## src/rtl/scarf_spi_frontend_if.sv

```systemverilog
// -----------------------------------------------------------------------------
// scarf_spi_frontend_if
// Groups the SPI pins and the slave-facing broadcast bus of the SCARF SPI
// front end.
//   sclk, mosi, ss_n : SPI host -> front end (mode 0, MSB first, ss_n active-low)
//   miso             : front end -> SPI host
//   data_out/_valid  : last completed payload byte and its one-cycle strobe
//   data_out_finished: one-cycle strobe at frame end
//   slave_id, rnw    : decoded header byte of the current frame
//   read_data_in     : OR of all slave read buses, serialised onto miso
// Modport slave is used by the front end; modport master by whatever drives
// the SPI pins and consumes the broadcast bus.
// -----------------------------------------------------------------------------
interface scarf_spi_frontend_if;
    logic       sclk;
    logic       mosi;
    logic       ss_n;
    logic       miso;
    logic [7:0] data_out;
    logic       data_out_valid;
    logic       data_out_finished;
    logic [6:0] slave_id;
    logic       rnw;
    logic [7:0] read_data_in;

    modport slave (
        input  sclk, mosi, ss_n, read_data_in,
        output miso, data_out, data_out_valid, data_out_finished, slave_id, rnw
    );

    modport master (
        output sclk, mosi, ss_n, read_data_in,
        input  miso, data_out, data_out_valid, data_out_finished, slave_id, rnw
    );
endinterface

```

## src/rtl/scarf_spi_frontend.sv

```systemverilog
// -----------------------------------------------------------------------------
// scarf_spi_frontend
// SPI mode-0 slave front end. Oversamples sclk/mosi/ss_n in the clk domain,
// decodes a header byte (rnw + 7-bit slave id) and broadcasts every later
// byte on data_out with a one-cycle valid strobe. After any completed byte the
// next sclk fall loads read_data_in into the tx shifter, which drives miso.
// Ports:
//   clk        : system clock (must be >= 8x sclk)
//   rst_n_sync : asynchronous active-low reset
//   spi        : scarf_spi_frontend_if.slave (SPI pins + broadcast bus)
// -----------------------------------------------------------------------------
module scarf_spi_frontend #(
    parameter int SYNC_STAGES = 2
) (
    input  logic                        clk,
    input  logic                        rst_n_sync,
    scarf_spi_frontend_if.slave         spi
);

    localparam logic [1:0] FILL_DONE = 2'(SYNC_STAGES);

    // synchronizer chains, oldest sample in the MSB
    logic [SYNC_STAGES-1:0] sclk_sync_r;
    logic [SYNC_STAGES-1:0] mosi_sync_r;
    logic [SYNC_STAGES-1:0] ss_n_sync_r;

    logic       sclk_d_r;
    logic       ss_n_d_r;
    logic [1:0] fill_cnt_r;
    logic       armed_r;

    logic       sclk_s;
    logic       mosi_s;
    logic       ss_n_s;
    logic       sclk_rise_s;
    logic       sclk_fall_s;
    logic       ss_fall_s;
    logic       ss_rise_s;
    logic [7:0] rx_next_s;

    logic       active_r;
    logic [2:0] bit_cnt_r;
    logic [1:0] byte_cnt_r;
    logic [7:0] rx_r;
    logic [7:0] tx_r;
    logic       hdr_done_r;
    logic       load_pending_r;
    logic       byte_done_r;
    logic       byte_hdr_r;
    logic [7:0] data_out_r;
    logic       valid_r;
    logic       finished_r;
    logic [6:0] slave_id_r;
    logic       rnw_r;
    logic       miso_r;

    assign sclk_s      = sclk_sync_r[SYNC_STAGES-1];
    assign mosi_s      = mosi_sync_r[SYNC_STAGES-1];
    assign ss_n_s      = ss_n_sync_r[SYNC_STAGES-1];
    assign sclk_rise_s = sclk_s & ~sclk_d_r;
    assign sclk_fall_s = ~sclk_s & sclk_d_r;
    assign ss_fall_s   = ~ss_n_s & ss_n_d_r;
    assign ss_rise_s   = ss_n_s & ~ss_n_d_r;
    assign rx_next_s   = {rx_r[6:0], mosi_s};

    assign spi.miso              = miso_r;
    assign spi.data_out          = data_out_r;
    assign spi.data_out_valid    = valid_r;
    assign spi.data_out_finished = finished_r;
    assign spi.slave_id          = slave_id_r;
    assign spi.rnw               = rnw_r;

    // Input synchronizers; ss_n idles high so reset release is not a frame edge.
    always_ff @(posedge clk or negedge rst_n_sync) begin
        if (!rst_n_sync) begin
            sclk_sync_r <= {SYNC_STAGES{1'b0}};
            mosi_sync_r <= {SYNC_STAGES{1'b0}};
            ss_n_sync_r <= {SYNC_STAGES{1'b1}};
        end else begin
            sclk_sync_r <= {sclk_sync_r[SYNC_STAGES-2:0], spi.sclk};
            mosi_sync_r <= {mosi_sync_r[SYNC_STAGES-2:0], spi.mosi};
            ss_n_sync_r <= {ss_n_sync_r[SYNC_STAGES-2:0], spi.ss_n};
        end
    end

    // Edge-detect delay flops and the arming logic. The chain's reset value of
    // 1 is not a real observation, so frame starts are only accepted once the
    // chain has been refilled from the pin and ss_n was genuinely seen high;
    // this makes a frame already in progress at reset release invisible.
    always_ff @(posedge clk or negedge rst_n_sync) begin
        if (!rst_n_sync) begin
            sclk_d_r   <= 1'b0;
            ss_n_d_r   <= 1'b1;
            fill_cnt_r <= 2'd0;
            armed_r    <= 1'b0;
        end else begin
            sclk_d_r <= sclk_s;
            ss_n_d_r <= ss_n_s;
            if (fill_cnt_r != FILL_DONE) begin
                fill_cnt_r <= fill_cnt_r + 2'd1;
            end
            if ((fill_cnt_r == FILL_DONE) && ss_n_s) begin
                armed_r <= 1'b1;
            end
        end
    end

    // Frame engine: bit/byte counting, header decode, payload broadcast,
    // tx shifting onto miso, and the end-of-frame strobe.
    always_ff @(posedge clk or negedge rst_n_sync) begin
        if (!rst_n_sync) begin
            active_r       <= 1'b0;
            bit_cnt_r      <= 3'd0;
            byte_cnt_r     <= 2'd0;
            rx_r           <= 8'd0;
            tx_r           <= 8'd0;
            hdr_done_r     <= 1'b0;
            load_pending_r <= 1'b0;
            byte_done_r    <= 1'b0;
            byte_hdr_r     <= 1'b0;
            data_out_r     <= 8'd0;
            valid_r        <= 1'b0;
            finished_r     <= 1'b0;
            slave_id_r     <= 7'd0;
            rnw_r          <= 1'b0;
            miso_r         <= 1'b0;
        end else begin
            valid_r     <= 1'b0;
            finished_r  <= 1'b0;
            byte_done_r <= 1'b0;

            // A byte completed last cycle: commit it one edge later from rx.
            if (byte_done_r) begin
                if (byte_hdr_r) begin
                    slave_id_r <= rx_r[6:0];
                    rnw_r      <= rx_r[7];
                end else begin
                    data_out_r <= rx_r;
                    valid_r    <= 1'b1;
                end
            end else if (finished_r) begin
                // header stays visible during the finished strobe only
                slave_id_r <= 7'd0;
                rnw_r      <= 1'b0;
            end

            if (!active_r) begin
                miso_r <= 1'b0;
                tx_r   <= 8'd0;
                if (ss_fall_s && armed_r) begin
                    active_r       <= 1'b1;
                    bit_cnt_r      <= 3'd0;
                    byte_cnt_r     <= 2'd0;
                    rx_r           <= 8'd0;
                    hdr_done_r     <= 1'b0;
                    load_pending_r <= 1'b0;
                end
            end else if (ss_rise_s) begin
                // frame end wins over a coincident sclk rise; partial bits drop
                active_r       <= 1'b0;
                finished_r     <= 1'b1;
                bit_cnt_r      <= 3'd0;
                hdr_done_r     <= 1'b0;
                load_pending_r <= 1'b0;
                tx_r           <= 8'd0;
                miso_r         <= 1'b0;
            end else begin
                if (sclk_rise_s) begin
                    rx_r      <= rx_next_s;
                    bit_cnt_r <= bit_cnt_r + 3'd1;
                    if (bit_cnt_r == 3'd7) begin
                        byte_done_r    <= 1'b1;
                        byte_hdr_r     <= (byte_cnt_r == 2'd0);
                        load_pending_r <= 1'b1;
                        hdr_done_r     <= 1'b1;
                        if (byte_cnt_r != 2'd2) begin
                            byte_cnt_r <= byte_cnt_r + 2'd1;
                        end
                    end
                end else if (sclk_fall_s && hdr_done_r) begin
                    if (load_pending_r) begin
                        tx_r           <= spi.read_data_in;
                        miso_r         <= spi.read_data_in[7];
                        load_pending_r <= 1'b0;
                    end else begin
                        tx_r   <= {tx_r[6:0], 1'b0};
                        miso_r <= tx_r[6];
                    end
                end
            end
        end
    end

endmodule
```

## src/flat_wrapper.sv

```systemverilog
// flat-port wrapper written by rule: the top's interface ports become plain ports
module scarf_spi_frontend_flat 
#(
    parameter int SYNC_STAGES = 2
)
  (clk, rst_n_sync, spi_sclk, spi_mosi, spi_ss_n, spi_read_data_in, spi_miso, spi_data_out, spi_data_out_valid, spi_data_out_finished, spi_slave_id, spi_rnw);
  scarf_spi_frontend_if spi_i ();
  input  logic clk;
  input  logic rst_n_sync;
  input wire logic [$bits(spi_i.sclk)-1:0] spi_sclk;
  input wire logic [$bits(spi_i.mosi)-1:0] spi_mosi;
  input wire logic [$bits(spi_i.ss_n)-1:0] spi_ss_n;
  input wire logic [$bits(spi_i.read_data_in)-1:0] spi_read_data_in;
  output wire logic [$bits(spi_i.miso)-1:0] spi_miso;
  output wire logic [$bits(spi_i.data_out)-1:0] spi_data_out;
  output wire logic [$bits(spi_i.data_out_valid)-1:0] spi_data_out_valid;
  output wire logic [$bits(spi_i.data_out_finished)-1:0] spi_data_out_finished;
  output wire logic [$bits(spi_i.slave_id)-1:0] spi_slave_id;
  output wire logic [$bits(spi_i.rnw)-1:0] spi_rnw;
  assign spi_i.sclk = spi_sclk;
  assign spi_i.mosi = spi_mosi;
  assign spi_i.ss_n = spi_ss_n;
  assign spi_i.read_data_in = spi_read_data_in;
  assign spi_miso = spi_i.miso;
  assign spi_data_out = spi_i.data_out;
  assign spi_data_out_valid = spi_i.data_out_valid;
  assign spi_data_out_finished = spi_i.data_out_finished;
  assign spi_slave_id = spi_i.slave_id;
  assign spi_rnw = spi_i.rnw;
  scarf_spi_frontend #(.SYNC_STAGES(SYNC_STAGES)) u_core (.clk(clk), .rst_n_sync(rst_n_sync), .spi(spi_i));
endmodule
```

## config.mk

```make
export PLATFORM = asap7
export DESIGN_NAME = scarf_spi_frontend_flat
export DESIGN_NICKNAME = d
export VERILOG_FILES = /design/src/rtl/scarf_spi_frontend_if.sv /design/src/rtl/scarf_spi_frontend.sv /design/src/flat_wrapper.sv
export SDC_FILE = /design/constraint.sdc
export NUM_CORES = 1
export LEC_CHECK = 0
export CORE_ASPECT_RATIO = 0.5
export CORE_MARGIN = 1
export CORE_UTILIZATION = 50
export CORNER = WC
export DETAILED_ROUTE_END_ITERATION = 7
export DONT_BUFFER_PORTS = 1
export GPL_ROUTABILITY_DRIVEN = 0
export PLACE_DENSITY = 0.68
export RECOVER_POWER = 50
export SLEW_MARGIN = 20
export SYNTH_ARGS = -nofsm -noshare
export SYNTH_HDL_FRONTEND = slang
export SYNTH_SLANG_ARGS = --single-unit
```

## constraint.sdc

```tcl
# times in ps, capacitances in fF
create_clock -name clk -period 1016 [get_ports clk]
set_input_delay 152.4 -clock clk [delete_from_list [all_inputs] [get_ports clk]]
set_output_delay 152.4 -clock clk [all_outputs]
set_load 5 [all_outputs]
```

# --- Word level (Yosys, flattened, before mapping) ---
# Cells that the tools add are included.
totals:
  wordCells: 115
  out_inout_bits: 19
  input_bits: 13
  register_bits: 55
classes:
  n_bitwise: 10
  n_addsub: 3
  eq_ne: 15
  n_mux: 50
  reduce_logical: 15
ops:
  columns: ["cell", "count"]
  rows:
  - ["7-bit two-way mux", 8]
  - ["8-bit two-way mux", 4]
  - ["1-bit two-way mux", 28]
  - ["2-bit two-way mux", 6]
  - ["3-bit two-way mux", 4]
  - ["2-bit != test (second input constant)", 6]
  - ["3-bit AND reduction", 3]
  - ["2-bit AND reduction", 4]
  - ["3-bit by 2-bit != test with 1-bit output (second input constant)", 2]
  - ["1-bit inverter", 6]
  - ["5-bit AND reduction", 1]
  - ["2-bit by 1-bit adder with 2-bit output (second input constant)", 2]
  - ["1-bit AND", 4]
  - ["4-bit by 2-bit != test with 1-bit output (second input constant)", 1]
  - ["4-bit != test (second input constant)", 1]
  - ["4-bit AND reduction", 1]
  - ["2-bit nonzero test", 2]
  - ["3-bit by 1-bit adder with 3-bit output (second input constant)", 1]
  - ["3-bit equality test (second input constant)", 1]
  - ["1-bit logical AND", 3]
  - ["3-bit by 1-bit != test with 1-bit output (second input constant)", 1]
  - ["3-bit != test (second input constant)", 1]
  - ["2-bit equality test (second input constant)", 1]
  - ["2-bit zero test", 1]
  - ["2-bit by 1-bit != test with 1-bit output (second input constant)", 1]

# --- Logic depth before layout (Yosys ltp) ---
# Gate-level depths: netlist of run 1.
depth:
  depth_word: 7
  depth_mapped: 6
  mapped_depth_nobuf: 5

# --- Worst setup path before layout of run 1 ---
# No wires, ideal clock.
synth_path:
  path_type: "reg-to-reg"
  from: "register u_core.ss_n_sync_r[1]"
  to: "register u_core.rx_r[0]"
  synth_period_minus_slack_ps: 345.4
  path_stages_with_launch: 6
  required_ps: 974.2
  n_path_buf: 1
  setup_time_ps: 41.8
  t_arrival_ps: 303.6
  setup_slack_ps: 670.6
  path_cell_list: "DFFASRHQNx1 -> INVx2 -> AOI21x1 -> AO32x1 -> BUFx3 -> OAI22x1"
synth_between:
  elab_chain_cells: 5
  elab_cells_between_ends: 7
  classes_between: "1 x eq/ne; 3 x bitwise; 3 x reduce/logical"
synth_rtl:
  columns: ["item", "line", "source"]
  rows:
  - ["from (decl)", "scarf_spi_frontend.sv:25", "logic [SYNC_STAGES-1:0] ss_n_sync_r;"]
  - ["from (signal assigned)", "scarf_spi_frontend.sv:78", "ss_n_sync_r <= {SYNC_STAGES{1'b1}};"]
  - ["from (signal assigned)", "scarf_spi_frontend.sv:82", "ss_n_sync_r <= {ss_n_sync_r[SYNC_STAGES-2:0], spi.ss_n};"]
  - ["1-bit inverter", "scarf_spi_frontend.sv:62", "assign ss_fall_s = ~ss_n_s & ss_n_d_r;"]
  - ["1-bit AND", "scarf_spi_frontend.sv:62", null]
  - ["1-bit logical AND", "scarf_spi_frontend.sv:150", "if (ss_fall_s && armed_r) begin"]
  - ["2-bit nonzero test (no line)", null, null]
  - ["3-bit AND reduction (no line) *", null, null]
  - ["to (signal assigned)", "scarf_spi_frontend.sv:169", "rx_r <= rx_next_s;"]
  - ["to (decl)", "scarf_spi_frontend.sv:44", "logic [7:0] rx_r;"]
# Every way passes the cells marked *; elsewhere a longest branch is shown, timed or not.
# A chain may end at the register's enable or synchronous reset.

# --- Worst setup path in the final report of run 1 ---
layout_path:
  from: "register u_core.ss_n_sync_r[1]"
  to: "register u_core.rx_r[2]"
# Same word-level chain as after synthesis.

==> run metrics, run 1 <==
Filler Cell Count=372; Antenna diodes=0; Synth Cell Area=36.36 µm²; asr flop ratio synth=1.000; synth warn=1; Cells after Synth=222; R2R Setup Slk=582 ps; Seq/Total Area, Yosys=0.5734; worst-path cell with the longest stage delay=DFFASRHQNx1; Worst Path Required=1069 ps; r2r endpoint=u_core.rx_r[2]; reg2reg path depth=4; actual slew at the worst max-slew pin=166.4 ps; fmax=2.305 GHz; clock root cell=BUFx4; total track usage=0.06111; Placement Setup Slack=583.5 ps; Routed WL per cell=1.712 µm; setup TNS=0 ps; largest net degree at the start of global routing=56; Setup CP Type=register to register; Remaining DRCs=0; Area growth syn-to-layout=7.577%; vias per cell=6.712; Critical Path Source Type=register; final instance area=39.12 µm²; maximum single-stage delay on the critical path=132 ps; Final setup viols=0; clk buf depth=2; synthesized area per cell=0.1638 µm²; crit share post-route=0.4271; Initial Util=0.5107; core area=71.21 µm²; PD cells=1757 mW/mm²; Rows=22; grt ovf=0; CTS sink cnt=55; register bit total from synthesis=55; post-route ant nets=0; first-pass GRT wire length=889 µm; Max Transition Viols Final=0; Worst-path clk slew=45 ps; ys flop type=DFFASRHQNx1; post-CTS sizing=0; DR pass1 iterations=4; reg-to-reg startpoint=u_core.ss_n_sync_r[1]; CTS tree=built; Post-DP HPWL=368.5 µm; die width=14.06 µm; Setup Fix Bufs, Post-CTS=0; Layout Skew=5.702 ps; Leak=356.0 nW; via count=2094; I/O Buffers=0; max_cap viols=0; worst skew pair latency=86 ps; Max IR drop VDD=0.6953 mV; Routed WL=534 µm; Final nets=280; worst hold path class=input port to asynchronous set/reset pin; CTS buffer count=5; Max Fanout on Critical Path=15; crit path capture type=register; arrival time at the worst endpoint=487 ps; Yosys cell types=31; Max-slew headroom=0.4800; Tmin final=433.9 ps; share of cells above drive strength 1=0.1754; status=finished, final reports clean; Die Y=8.030 µm; RSZ-0062 raised after global routing=no; Die ar.=112.9 µm²; total placed instance area=38.29 µm²; critical-path cell list=INVx2, AOI21x1, AO32x1, OAI22x1; hold_buf cts=0; H-tree depth=2; vias in the first global route=1894; Final WS setup=582.1 ps; Fin. Hold Viols=0; commonest non-fill, non-tap cells in the layout=DFFASRHQNx1 (55), TIEHIx1 (55), INVx1 (39), OAI22x1 (16), AND2x2 (15); drt first-iter violations=62; I/O pin total=32
-- report_power, final --
group / internal [mW] / leakage [nW] / switching, mW
clock network: 0.0105 / 14.7 / 0.0159
registers: 0.0329 / 109 / 0.00279
logic: 0.00187 / 232 / 0.00442
-- area by class of cell --
type | instances | area [µm²] | share of cell area
Multi-Input combinational cell | 109 | 11.88 | 0.3038
Sequential cell | 55 | 20.85 | 0.5330
Clock inverter | 2 | 0.1895 | 0.004845
Inverter | 41 | 1.823 | 0.04659
Tie cell | 55 | 2.406 | 0.06150
Clock buffer | 6 | 0.6853 | 0.01752
Tap cell | 44 | 1.283 | 0.03280
-- sequential cells by signal, indices dropped and copies added (netlist names), 2 cells and up --
name,count
u_core.byte_cnt_r,2
u_core.sclk_sync_r,2
u_core.mosi_sync_r,2
u_core.spi.data_out,8
u_core.tx_r,7
u_core.spi.slave_id,7
u_core.fill_cnt_r,2
u_core.rx_r,8
u_core.bit_cnt_r,3
u_core.ss_n_sync_r,2
-- layer usage --
metal | wire length (µm) | part of all wire | global-route usage | vias to the layer above
M7 | 0 | 0 | 0 | -
M6 | 0 | 0 | 0 | 0
M5 | 17 | 0.032 | 0.01821 | 0
M4 | 51 | 0.096 | 0.02938 | 23
M3 | 247 | 0.46 | 0.1111 | 114
M2 | 218 | 0.41 | 0.1437 | 1197
M1 | - | - | - | 760
-- through the flow --
step	total power [mW]	hold WS, ps	utilization	instances
global route	0.07130	18.90	0.5493	312
floorplan	0.04287	67.23	-	276
finish	0.06873	24.32	0.5493	312
CTS	0.06942	17.59	0.5500	312
detailed placement	0.04331	68.86	0.5377	304
global placement	0.04317	67.19	0.5377	304
-- how the worst max path moves through the flow --
stage,startpoint,endpoint,slack (ps)
floorplan,u_core.ss_n_sync_r[1],u_core.rx_r[0],671
global placement,u_core.ss_n_sync_r[1],u_core.rx_r[7],598
detailed placement,u_core.ss_n_sync_r[1],u_core.rx_r[2],583
CTS,u_core.ss_n_sync_r[1],u_core.rx_r[2],578
global route,u_core.ss_n_sync_r[1],u_core.rx_r[6],563
finish,u_core.ss_n_sync_r[1],u_core.rx_r[2],582
-- Yosys cell counts, types with 5 or more instances --
cell type    count  share of area
DFFASRHQNx1     55           0.57
BUFx2            6          0.012
OA211x2          7          0.022
OA21x2          11          0.031
OR3x1            9          0.022
AND2x2          15          0.036
NOR2x1           5          0.012
BUFx6f           7          0.028
AO21x1           8          0.019
NAND2x1         13          0.031
OAI22x1         16          0.064
INVx1           38          0.046
-- cell families after synthesis --
logic type                after synthesis  synth area share
DFF                                    55            0.5734
other                                   1          0.001203
xor gates and xnor gates                1          0.004411
and+or+nand+nor                        51            0.1291
buffers and inverters                  57           0.09864
AOI/OAI and AO/OA                      57            0.1933
-- critical path, delay by kind of cell (launching register included) --
family	cells	cell delay [ps]
compound gates	3	225
buf+inv	1	42
flops	1	132
Note: power is estimated with default switching activity, not from simulation.
==> run 2, diff against run 1 <==
PLACE_DENSITY = 0.7   (was 0.68)
clock period = 385 ps   (was 1016 ps; I/O delays follow)
==> run metrics, run 2 (synthesis results as in run 1) <==
status=finished, violations left; failing checks=max-slew violations; r2r endpoint=u_core.rx_r[4]; maximum single-stage delay on the critical path=124 ps; arrival time at the worst endpoint=416 ps; I/O pin total=32; post-layout util=0.5663; Antenna diodes=0; Max Fanout on Critical Path=10; Final WS setup=21.52 ps; Routed WL=546 µm; worst hold endpoint=u_core.mosi_sync_r[0]; CTS buffer count=5; WHS Path Cells=3; Worst Hold Launch=spi_mosi; WL M2=204 µm; setup TNS=0 ps; WHS=15.19 ps; Net Sw Frac=0.3518; largest net degree at the start of global routing=56; I/O Buffers=0; Final setup viols=0; worst-path cell with the longest stage delay=DFFASRHQNx1; vias in the first global route=1912; Area growth syn-to-layout=10.90%; total power draw=182.2 µW; crit share post-route=0.9441; NetSw=64.11 µW; via count=2137; RSZ-0062 raised after global routing=no; R2R Setup Slk=22 ps; total track usage=0.06385; Leak=371.4 nW; commonest non-fill, non-tap cells in the layout=DFFASRHQNx1 (55), TIEHIx1 (55), INVx1 (40), BUFx2 (19), OAI22x1 (16); Die ar.=112.9 µm²; max_cap viols=0; Gate power share=0.138; post-route ant nets=0; Final nets=298; core area=71.21 µm²; actual slew at the worst max-slew pin=375.9 ps; clock root cell=BUFx4; Setup CP Type=register to register; reg2reg path depth=3; fmax=2.751 GHz; Post-Layout Cell Count=330; die width=14.06 µm; total placed instance area=38.72 µm²; Worst Path Required=437 ps; grt ovf=0; drt first-iter violations=42; H-tree depth=2; Remaining DRCs=0; crit path capture type=register; Max Transition Viols Final=56; final instance area=40.33 µm²; critical-path cell list=AND2x2, AO32x1, OAI22x1; Setup Fix Bufs, Post-CTS=0; clock share of power=0.358; Tmin final=363.5 ps; CTS tree=built; Critical Path Source Type=register; M3 Routed Length=261 µm; Fin. Hold Viols=0; dpl cells=310; Routed WL per cell=1.655 µm; worst skew pair latency=87 ps; Post-DP HPWL=380.8 µm; Initial Util=0.5107; WP depth=3; Rows=22; first-pass GRT wire length=919 µm; WL M4=59 µm; Seq pwr share=0.504; vias per cell=6.476; clk buf depth=2; CTS sink cnt=55; DR pass1 iterations=4; Worst-path clk slew=47 ps; Placement Setup Slack=27.10 ps; Crit path max-delay family=compound AO/OA/AOI/OAI gates; reg-to-reg startpoint=u_core.sclk_d_r; PD cells=4519 mW/mm²; worst hold path class=input port to register; Int Pwr=117.8 µW; max layer used=M5; Layout Skew=6.509 ps; share of cells above drive strength 1=0.2238; Die Y=8.030 µm; Max-slew headroom=-0.1746; Max IR drop VDD=2.008 mV; Bufs and invs on worst path=0
[run 2: worst max-delay path by stage]
stage	startpoint	to	slack [ps]
2_1_floorplan	u_core.ss_n_sync_r[1]	u_core.rx_r[0]	40
3_3_place_gp	u_core.sclk_d_r	u_core.rx_r[7]	35
3_5_place_dp	u_core.sclk_d_r	u_core.rx_r[4]	27
4_1_cts	u_core.sclk_d_r	u_core.rx_r[6]	22
5_1_grt	u_core.sclk_d_r	u_core.rx_r[4]	10
6_report	u_core.sclk_d_r	u_core.rx_r[4]	22
[run 2: per-layer routing]
metal  up-vias  track usage
M1         796            -
M2        1187       0.1440
M3         124       0.1196
M4          30      0.02867
M5           0      0.02341
M6           0            0
M7           -            0
[run 2: final cells by class]
class / instances / area (µm²)
clock buffer: 6 / 0.5832
clock inverter: 2 / 0.2041
fill: 387 / 30.88
inverter: 41 / 1.808
multi-input combinational: 109 / 11.88
sequential: 55 / 20.85
tap: 44 / 1.283
tie: 55 / 2.406
timing repair buffer: 18 / 1.312
[run 2: worst register-to-register path, delay by kind of cell (launching register included)]
kind | cells | stage delay, ps
compound gates | 2 | 144
simple gates | 1 | 63
flops | 1 | 124
[run 2: what timing repair did]
action | CTS | global route
endpoints found under the setup margin | 0 | 0
hold endpoints to repair | 59 | 0
hold buffers | 12 | 0
[run 2: power groups by stage]
stage	combinational (mW)	sequential [mW]	clock, mW
final	0.0252	0.0919	0.0652
after global routing	0.0268	0.0924	0.0706
after CTS	0.0253	0.0920	0.0668
after detailed placement	0.0210	0.0948	0
after global placement	0.0206	0.0947	0
after floorplan	0.0173	0.0952	0
==> run 3, diff against run 2 <==
CORE_ASPECT_RATIO = unset   (was 0.5)
==> run metrics, run 3 (synthesis results as in run 1) <==
status=finished, violations left; failing checks=max-slew violations; Max IR drop VDD=1.959 mV; Crit path max-delay family=compound AO/OA/AOI/OAI gates; reg-to-reg startpoint=u_core.ss_n_d_r; die width=10.53 µm; WP depth=3; Die ar.=110.8 µm²; H-tree depth=2; clk buf depth=2; WHS Path Cells=3; I/O pin total=32; commonest non-fill, non-tap cells in the layout=DFFASRHQNx1 (55), TIEHIx1 (55), INVx1 (40), BUFx2 (30), OAI22x1 (16); share of cells above drive strength 1=0.2423; Routed WL=565 µm; Antenna diodes=0; vias in the first global route=2022; grt ovf=0; maximum single-stage delay on the critical path=135 ps; drt first-iter violations=94; vias per cell=6.149; Fin. Hold Viols=0; hold_buf cts=15; crit share post-route=0.9555; WL M2=214 µm; worst hold path class=input port to register; Worst-path clk slew=81 ps; max_cap viols=0; total power draw=184.1 µW; worst hold endpoint=u_core.tx_r[0]; core area=70.96 µm²; CTS sink cnt=55; Die Y=10.53 µm; r2r endpoint=u_core.rx_r[0]; actual slew at the worst max-slew pin=336.4 ps; Setup CP Type=register to register; WL M4=42 µm; CTS buffer count=5; worst-path cell with the longest stage delay=DFFASRHQNx1; via count=2183; Setup Fix Bufs, Post-CTS=0; worst skew pair latency=90 ps; arrival time at the worst endpoint=424 ps; largest net degree at the start of global routing=53; Post-DP HPWL=392.3 µm; Worst Hold Launch=spi_read_data_in[0]; Layout Skew=11.27 ps; WHS=7.909 ps; DR pass1 iterations=3; CTS tree=built; Bufs and invs on worst path=0; Worst Path Required=441 ps; Routed WL per cell=1.592 µm; Leak=377.8 nW; start point of the critical path=u_core.ss_n_d_r; PD cells=4428 mW/mm²; setup TNS=0 ps; Initial Util=0.5124; R2R Setup Slk=17 ps; first-pass GRT wire length=923 µm; total track usage=0.06466; I/O Buffers=0; RSZ-0062 raised after global routing=no; Area growth syn-to-layout=14.31%; reg2reg path depth=3; post-route ant nets=0; Max Transition Viols Final=53; Tmin final=367.9 ps; fmax=2.718 GHz; Final setup viols=0; post-layout util=0.5858; Rows=31; Max-slew headroom=-0.05126; critical-path cell list=NOR2x1, AO32x1, OAI22x1; Final nets=305; crit path capture type=register; Remaining DRCs=0; Max Fanout on Critical Path=10; Critical Path Source Type=register; M3 Routed Length=280 µm; clock root cell=BUFx2
-- run 3: changes by cell type in the layout (fill, tap and decap cells not counted), sizes merged --
cell / change
INV: -1
BUF: +7
CKINVDC: +1
-- run 3: worst max-delay path by stage --
stage                endpoint  slack, ps
6_report       u_core.rx_r[0]         17
5_1_grt        u_core.rx_r[5]          5
4_1_cts        u_core.rx_r[5]         20
3_5_place_dp   u_core.rx_r[0]         33
3_3_place_gp   u_core.rx_r[6]         38
2_1_floorplan  u_core.rx_r[0]         40
-- run 3: final cells by class --
| class | instances | area (µm²) |
|---|---|---|
| fill | 388 | 29.39 |
| sequential | 55 | 20.85 |
| multi-input combinational | 109 | 11.88 |
| tie | 55 | 2.406 |
| timing repair buffer | 25 | 1.823 |
| inverter | 41 | 1.808 |
| tap | 62 | 1.808 |
| clock buffer | 6 | 0.5686 |
| clock inverter | 2 | 0.4228 |
-- run 3: layer usage --
layer  share of wire  up-vias  track usage
M1                 -      810            -
M2              0.38     1239       0.1455
M3              0.50      107       0.1290
M4             0.074       27      0.02204
M5             0.048        0      0.02065
M6                 0        0            0
M7                 0        -            0
-- run 3: power by group --
part	switching, mW	internal, mW
sequential	0.00525	0.0867
clock	0.0433	0.0226
combinational	0.0173	0.00845
total	0.0659	0.118
-- run 3: metrics by stage --
step,setup WS [ps],cells,cell area (µm²)
after floorplan,39.58,276,38.72
after global placement,37.80,328,39.25
after detailed placement,33.07,328,39.25
after CTS,19.78,351,41.54
after global routing,4.907,355,41.57
final,17.14,355,41.57
-- run 3: worst reg2reg max path, delay by kind of cell (launching register included) --
family	cells	stage delay, ps
DFF	1	135
and+or+nand+nor	1	50
AOI/OAI and AO/OA	2	150
